===== config.mk =====
export PLATFORM = asap7
export DESIGN_NAME = hazard_ctrl
export DESIGN_NICKNAME = d
export VERILOG_FILES = /design/src/rtl/pipe_ctrl_pkg.sv /design/src/rtl/sat_counter.sv /design/src/rtl/hazard_ctrl.sv
export SDC_FILE = /design/constraint.sdc
export NUM_CORES = 1
export LEC_CHECK = 0
export ABC_AREA = 1
export BUFFER_PORTS_ARGS = -buffer_cell BUFx2_ASAP7_75t_R
export CAP_MARGIN = 20
export CORE_MARGIN = 0.75
export CORE_UTILIZATION = 55
export CORNER = WC
export DETAILED_ROUTE_END_ITERATION = 16
export GPL_ROUTABILITY_DRIVEN = 0
export PLACE_DENSITY_LB_ADDON = 0.3
export SLEW_MARGIN = 40
export SYNTH_ARGS = -nofsm -noshare
export SYNTH_HDL_FRONTEND = slang
export SYNTH_SLANG_ARGS = --single-unit

===== constraint.sdc =====
# times in ps, capacitances in fF
create_clock -name clk -period 565 [get_ports clk]
set_clock_uncertainty 10 [all_clocks]
set_input_delay 0 -clock clk [delete_from_list [all_inputs] [get_ports clk]]
set_output_delay 0 -clock clk [all_outputs]
set_load 0.5 [all_outputs]

===== src/rtl/pipe_ctrl_pkg.sv =====
// Shared types and constants for the pipeline stall/flush control logic.
package pipe_ctrl_pkg;

  typedef enum logic {
    RUN      = 1'b0,
    LU_STALL = 1'b1
  } hz_state_t;

  localparam logic [4:0] REG_ZERO = 5'd0;

  typedef struct packed {
    logic pc_write;
    logic if_id_write;
    logic if_id_flush;
    logic id_ex_flush;
    logic hazard;
  } ctrl_t;

  // Held while rst is asserted: nothing advances and both pipeline registers load bubbles.
  localparam ctrl_t CTRL_RESET    = '{pc_write: 1'b0, if_id_write: 1'b0, if_id_flush: 1'b1,
                                      id_ex_flush: 1'b1, hazard: 1'b0};
  localparam ctrl_t CTRL_BRANCH   = '{pc_write: 1'b1, if_id_write: 1'b1, if_id_flush: 1'b1,
                                      id_ex_flush: 1'b1, hazard: 1'b0};
  localparam ctrl_t CTRL_LOAD_USE = '{pc_write: 1'b0, if_id_write: 1'b0, if_id_flush: 1'b0,
                                      id_ex_flush: 1'b1, hazard: 1'b1};
  localparam ctrl_t CTRL_FETCH    = '{pc_write: 1'b0, if_id_write: 1'b0, if_id_flush: 1'b0,
                                      id_ex_flush: 1'b1, hazard: 1'b0};
  localparam ctrl_t CTRL_NORMAL   = '{pc_write: 1'b1, if_id_write: 1'b1, if_id_flush: 1'b0,
                                      id_ex_flush: 1'b0, hazard: 1'b0};

endpackage


===== src/rtl/sat_counter.sv =====
// Saturating event counter with synchronous clear and asynchronous reset.
module sat_counter #(
  parameter int W = 16
) (
  input  logic         clk,
  input  logic         rst,
  input  logic         inc,
  input  logic         clr,
  output logic [W-1:0] count
);

  always_ff @(posedge clk or posedge rst) begin
    if (rst) begin
      count <= '0;
    end else if (clr) begin
      count <= '0;
    end else if (inc && (count != {W{1'b1}})) begin
      count <= count + W'(1);
    end
  end

endmodule


===== src/rtl/hazard_ctrl.sv =====
// Stall/flush controller for the IF/ID and ID/EX registers: load-use bubbles,
// taken-branch squash, fetch stall, plus saturating performance counters.
module hazard_ctrl
  import pipe_ctrl_pkg::*;
#(
  parameter int LOAD_BUBBLES = 1,
  parameter int CNT_W        = 16
) (
  input  logic             clk,
  input  logic             rst,
  input  logic             id_valid_i,
  input  logic [4:0]       id_rs_addr_i,
  input  logic [4:0]       id_rt_addr_i,
  input  logic             id_uses_rt_i,
  input  logic             ex_memread_i,
  input  logic [4:0]       ex_rt_addr_i,
  input  logic             branch_taken_i,
  input  logic             fetch_stall_i,
  input  logic             clr_cnt_i,
  output logic             pc_write_o,
  output logic             if_id_write_o,
  output logic             if_id_flush_o,
  output logic             id_ex_flush_o,
  output logic             hazard_o,
  output logic [CNT_W-1:0] stall_cycles_o,
  output logic [CNT_W-1:0] flush_events_o
);

  localparam logic [2:0] BUB_LOAD = 3'(LOAD_BUBBLES - 1);

  hz_state_t  state, state_next;
  logic [2:0] bub_cnt, bub_cnt_next;
  logic       lu_hit;
  ctrl_t      ctrl;

  assign lu_hit = id_valid_i && ex_memread_i && (ex_rt_addr_i != REG_ZERO) &&
                  ((ex_rt_addr_i == id_rs_addr_i) ||
                   (id_uses_rt_i && (ex_rt_addr_i == id_rt_addr_i)));

  always_ff @(posedge clk or posedge rst) begin
    if (rst) begin
      state   <= RUN;
      bub_cnt <= 3'd0;
    end else begin
      state   <= state_next;
      bub_cnt <= bub_cnt_next;
    end
  end

  // A taken branch squashes the stalled instruction, so it abandons any pending bubbles.
  always_comb begin
    state_next   = state;
    bub_cnt_next = bub_cnt;
    if (branch_taken_i) begin
      state_next   = RUN;
      bub_cnt_next = 3'd0;
    end else begin
      case (state)
        RUN: begin
          if (lu_hit && (LOAD_BUBBLES > 1)) begin
            state_next   = LU_STALL;
            bub_cnt_next = BUB_LOAD;
          end
        end
        LU_STALL: begin
          bub_cnt_next = bub_cnt - 3'd1;
          if (bub_cnt == 3'd1) state_next = RUN;
        end
        default: begin
          state_next   = RUN;
          bub_cnt_next = 3'd0;
        end
      endcase
    end
  end

  always_comb begin
    ctrl = CTRL_NORMAL;
    if (rst)                                        ctrl = CTRL_RESET;
    else if (branch_taken_i)                        ctrl = CTRL_BRANCH;
    else if ((state == LU_STALL) || lu_hit)         ctrl = CTRL_LOAD_USE;
    else if (fetch_stall_i)                         ctrl = CTRL_FETCH;
  end

  assign pc_write_o    = ctrl.pc_write;
  assign if_id_write_o = ctrl.if_id_write;
  assign if_id_flush_o = ctrl.if_id_flush;
  assign id_ex_flush_o = ctrl.id_ex_flush;
  assign hazard_o      = ctrl.hazard;

  sat_counter #(.W(CNT_W)) u_stall_cnt (
    .clk   (clk),
    .rst   (rst),
    .inc   (!ctrl.pc_write && !rst),
    .clr   (clr_cnt_i),
    .count (stall_cycles_o)
  );

  sat_counter #(.W(CNT_W)) u_flush_cnt (
    .clk   (clk),
    .rst   (rst),
    .inc   (branch_taken_i),
    .clr   (clr_cnt_i),
    .count (flush_events_o)
  );

endmodule


Word level (Yosys, flattened, before mapping)
Cells that the tools add are included.
Storage, ports and cells
  register bits after elaboration: 36
  bits in latches: 0
  RAM bits: 0
  bits in read-only memories: 0
  input bits: 23
  output and inout bits: 37
  word-level logic and storage cells: 40
  memories: 0
Cells by class
  add/subtract/negate cells: 3
  multipliers: 0
  divide/modulo/power cells: 0
  order comparisons: 0
  eq/ne operators: 5
  shifts and indexed selects: 0
  multiplexer cells: 13
  bitwise logic cells: 0
  reduce and logical (&&, ||, !) cells: 15
Operators by type and width (count)
  2-to-1 mux 16 bit: 4
  adder 16 x 1 -> 16 bit, second input constant: 2
  inequality test 16 bit, second input constant: 2
  2-to-1 mux 5 bit: 4
  equality test 5 bit: 2
  logical AND 1 bit: 7
  2-to-1 mux 3 bit: 2
  nonzero test 2 bit: 3
  nonzero test 5 bit: 1
  equality test 3 x 1 -> 1 bit, second input constant: 1
  2-to-1 mux 1 bit: 3
  subtractor 3 x 1 -> 3 bit, second input constant: 1
  zero test 1 bit: 2
  logical OR 1 bit: 2

Depth between registers and ports, before layout
  depth in word-level cells: 13
  gate-level depth with buffers: 10

Cells and area by module
Synthesis repeated with hierarchy kept, for this count alone.
Unflattened totals
  cells, all modules: 361
  area, all modules: 45.723 um^2
By module, submodules not included
  sat_counter: times used 2, cells an instance 147, area an instance 18.706 um^2
  hazard_ctrl: times used 1, cells an instance 67, area an instance 8.311 um^2

Worst setup path before layout
Ideal clock, no wire load.
  path type: register to register
  start point: register u_stall_cnt.count[1]
  end point: register u_stall_cnt.count[0]
  arrival: 416.4 ps
  slack: 101.8 ps
  stages on the path, launching flop included: 10
  clock period less this slack: 463.2 ps
  cell sequence: DFFASRHQNx1 > NOR2x2 > NAND3x2 > NOR3x2 > NAND3x2 > OAI21x1 > BUFx6f > OAI21x1 > NAND2x1 > NAND2x1
Between the ends
  longest elaborated chain between the ends: 3
Ends and longest elaborated chain
  from (decl): line sat_counter.sv:9  | output logic [W-1:0] count
  from (signal assigned): line sat_counter.sv:18  | count <= count + W'(1);
  inequality test 16 bit: line sat_counter.sv:17  | end else if (inc && (count != {W{1'b1}})) begin
  logical AND 1 bit: line sat_counter.sv:17
  nonzero test 2 bit (no source line)
Every way passes these cells.
A chain may end at the register's enable or synchronous reset.

Worst setup path after layout
  start point: register u_flush_cnt.count[1]
  end point: register u_flush_cnt.count[7]
Between the ends
  longest elaborated chain between the ends: 3
Ends and longest elaborated chain (line)
  from (decl): sat_counter.sv:9
  from (signal assigned): sat_counter.sv:18
  adder 16 x 1 -> 16 bit / inequality test 16 bit (equally long branches): sat_counter.sv:18, sat_counter.sv:17
  2-to-1 mux 16 bit / logical AND 1 bit (equally long branches): sat_counter.sv:17
  2-to-1 mux 16 bit / nonzero test 2 bit (equally long branches)
Several ways; a longest one is shown, not always the timed one. The select of a mux whose other input is x is not followed.

==> metrics.md <==
| Metric | Value |
|---|---|
| Outcome | finished clean |
| Total wire length | 729 um |
| Vias/cell | 6.01 |
| DR vias | 2953 |
| Iter 0 DRT Violations | 46 |
| CP Class | flip-flop to flip-flop |
| Die Wd | 10.3 um |
| Vias in the first global route | 2902 |
| Final hold viol count | 0 |
| Yosys warns | 1 |
| Utilization after layout | 68.4% |
| Distinct cell type count after synthesis | 27 |
| Syn_area_per_cell | 0.134 um2 |
| First-pass DRT Iterations | 2 |
| CP startpoint kind | flip-flop |
| Hold path cells | 5 |
| Critical path peak fanout | 8 |
| CTS tree | built |
| Top-count cell post-synth | NAND2x1 |
| Synth Cell Area | 42.1 um2 |
| Yosys top cell area share | 32.4% |
| IO Pins | 60 |
| Worst hold path class | input pin to flip-flop |
| Top delay family on crit path | simple AND/OR/NAND/NOR gates |
| FF-to-FF End | u_flush_cnt.count[7]$_DFFE_PP0P_ |
| Flop2flop setup slack | 31 ps |
| Top cell type by total area after synthesis | DFFASRHQNx1 |
| Max transition margin | 48.4% |
| Worst endpoint required time | 616 ps |
| Post-synthesis sequential area ratio | 32.4% |
| Area grow syn2layout | 22.0% |
| # port buffers | 59 |
| Tot GR Track Use | 9.28% |
| FILL cells | 418 |
| Clk sinks | 36 |
| Switching Share | 38.1% |
| Buf+Inv Stages, Crit Path | 1 |
| Clock Power Share | 36.4% |
| Reg2reg start | u_flush_cnt.count[1]$_DFFE_PP0P_ |
| Commonest cells post-synth | NAND2x1 (50), DFFASRHQNx1 (36), INVx1 (36) |
| Most used DFF post-synth | DFFASRHQNx1 |
| Setup bufs post-CTS | 0 |
| Core Box Area | 75.1 um2 |
| CTS buffer count | 5 |
| Final Cycle Share | 94.5% |
| Die Y-Extent | 10.3 um |
| Synth async-reset ratio | 100% |
| Worst-skew pair later-pin latency | 80 ps |
| Number of remaining DRC errors | 0 |
| Max-cap violations | 0 |
| Crit path time final | 534 ps |
| Clock Pin Slew Worst Setup and Hold Paths | 56 ps |
| Congestion Overflow GR | 0 |
| Power Density | 1840 nW/um2 |
| Total die area | 105 um2 |
| Hold Startpoint | branch_taken_i |
| CP cell instances | NOR2x1 > AND3x2 > AND2x4 > NAND3x2 > NOR2x2 > AOI21x1 > BUFx2 > AO21x1 > NOR2x2 |
| Antenna Violating Nets Remaining | 0 |
| M3 wire len | 365 um |
| Worst vdd ir | 0.000705 V |
| Placed Cells | 473 |
| Sequential share of power | 36.8% |
| Clock root cell | BUFx2 |
| Antenna Cells | 0 |
| Psw | 35.9 uW |
| Leak Pwr | 561 nW |
| CTS resizes | 0 |
| RSZ-0062 raised after global routing | false |
| H-tree depth | 2 |
| Final Setup Violations | 0 |
| Comb pwr share | 26.8% |
| Worst Hold End | bub_cnt[0]$_DFFE_PP0P_ |
| Critical-path top delay cell | DFFASRHQNx1 |
| Clock Tree Buf Depth | 2 |
| Slowest cell delay on critical path | 123 ps |
| Hpwl dp | 589 um |
| Final net count | 449 |
| CP Data Arrival Time | 584 ps |
| Layout Cells excl Fill | 491 |
| Slew @ Worst Pin | 165 ps |
| M2 WL | 275 um |
| Footprint of the multi-input gates | 25.1 um2 |
| Fmax | 1870 MHz |
| Initial Util | 56.1% |
| Max Transition Viols Final | 0 |
| Core Rows | 32 |
| Largest net degree at the start of global routing | 37 |
| Ranking of synthesized cells by area | DFFASRHQNx1 (32%), NAND2x1 (10%), OAI21x1 (7.5%), AOI21x1 (6.4%), NOR2x1 (5.8%) |
| Crit. End Element | flip-flop |
| Most used cell, CP | NOR2x2 |
| Reg area | 13.6 um2 |
| Post-DR wirelength/cell | 1.48 um |
| Synth Register Bits | 36 |
| First-pass GRT wire length | 1.25 mm |
| Worst reg-to-reg path cell count | 9 |
| Cell-internal power | 57.8 uW |
| Routed wl M4 | 58 um |
| Post-synthesis instance total | 314 |
| Launch point of the worst path | u_flush_cnt.count[1]$_DFFE_PP0P_ |
| Setup TNS | 0 ps |
| Layout cell share with drive strength beyond 1 | 36.8% |
## worst max path at each step
stage | endpoint | cells after the start
after floorplan | u_stall_cnt.count[0]$_DFFE_PP0P_ | 9
after global placement | u_flush_cnt.count[7]$_DFFE_PP0P_ | 9
after global routing | u_flush_cnt.count[7]$_DFFE_PP0P_ | 9
after CTS | u_flush_cnt.count[7]$_DFFE_PP0P_ | 9
after detailed placement | u_flush_cnt.count[7]$_DFFE_PP0P_ | 9
final | u_flush_cnt.count[7]$_DFFE_PP0P_ | 9
## power by group through the flow
stage | Clock (mW) | Combinational, mW | Sequential, mW
detailed placement | 0 | 0.0246 | 0.0359
finish | 0.0343 | 0.0253 | 0.0347
floorplan | 0 | 0.0183 | 0.0358
global placement | 0 | 0.0235 | 0.0358
CTS | 0.0352 | 0.0254 | 0.0347
global route | 0.0365 | 0.0268 | 0.0347
## through the flow
stage | setup WS (ps) | cell area (um2) | hold slack, ps | total power, mW
after floorplan | 102 | 43.7 | 22.7 | 0.0541
after global placement | 48.8 | 49.3 | 29.6 | 0.0593
after detailed placement | 36.2 | 50.0 | 28.4 | 0.0605
after CTS | 33.7 | 51.4 | 7.59 | 0.0953
after global routing | 16.3 | 51.4 | 10.5 | 0.0981
final | 31.3 | 51.4 | 11.1 | 0.0943
## state kept, by name, indices dropped and copies added (netlist names)
signal	flops
state	1
u_stall_cnt.count	16
u_flush_cnt.count	16
bub_cnt	3
## area by class of cell
| cell class | count | share of cell area, % |
|---|---|---|
| clock buffer | 7 | 1.19 |
| clock inverter | 1 | 0.170 |
| inverter | 49 | 4.68 |
| multi-input combinational | 218 | 48.8 |
| sequential | 36 | 26.6 |
| tap | 64 | 3.63 |
| tie | 36 | 3.06 |
| timing repair buffer | 80 | 11.9 |
## cells by family (layout without fill, tap and decap cells)
family                    after synthesis  in the layout  synth area share (%)
xor gates and xnor gates               25             25                  9.52
buffers and inverters                  59            137                  7.93
and+or+nand+nor                       127            127                  32.7
AOI/OAI and AO/OA                      66             66                  17.4
other                                   1             36                 0.104
DFF                                    36             36                  32.4
## what timing repair did
item	CTS	global route
hold buffers	10	0
setup endpoints to repair	0	0
hold endpoints to repair	53	0
## layout by cell type (no fill, tap or decap), types with 3 or more instances in the layout
cell type	count
AOI21x1	23
BUFx2	80
XOR2x2	15
TIEHIx1	36
NAND3x1	7
INVx1	35
NOR2x2	5
NOR2x1	28
BUFx3	3
XNOR2x2	10
DFFASRHQNx1	36
NAND3x2	4
OA21x2	4
AO21x1	11
OAI21x1	27
BUFx6f	3
NAND2x1	50
NAND2x2	4
AND2x2	8
INVx2	11
NOR3x1	7
AND3x1	10
## worst reg2reg max path: stages (launching register included)
cell	delay, ps
DFFASRHQNx1	123
NOR2x1	34
AND3x2	62
AND2x4	43
NAND3x2	26
NOR2x2	30
AOI21x1	53
BUFx2	67
AO21x1	48
NOR2x2	17
## layer usage
layer | share of wire (%) | GRT usage, %
M6 | 0 | 0
M2 | 38 | 20.7
M3 | 50 | 19.2
M5 | 4.1 | 2.74
M7 | 0 | 0
M4 | 8.0 | 2.47
No activity file was read; power rests on OpenSTA's default activity.
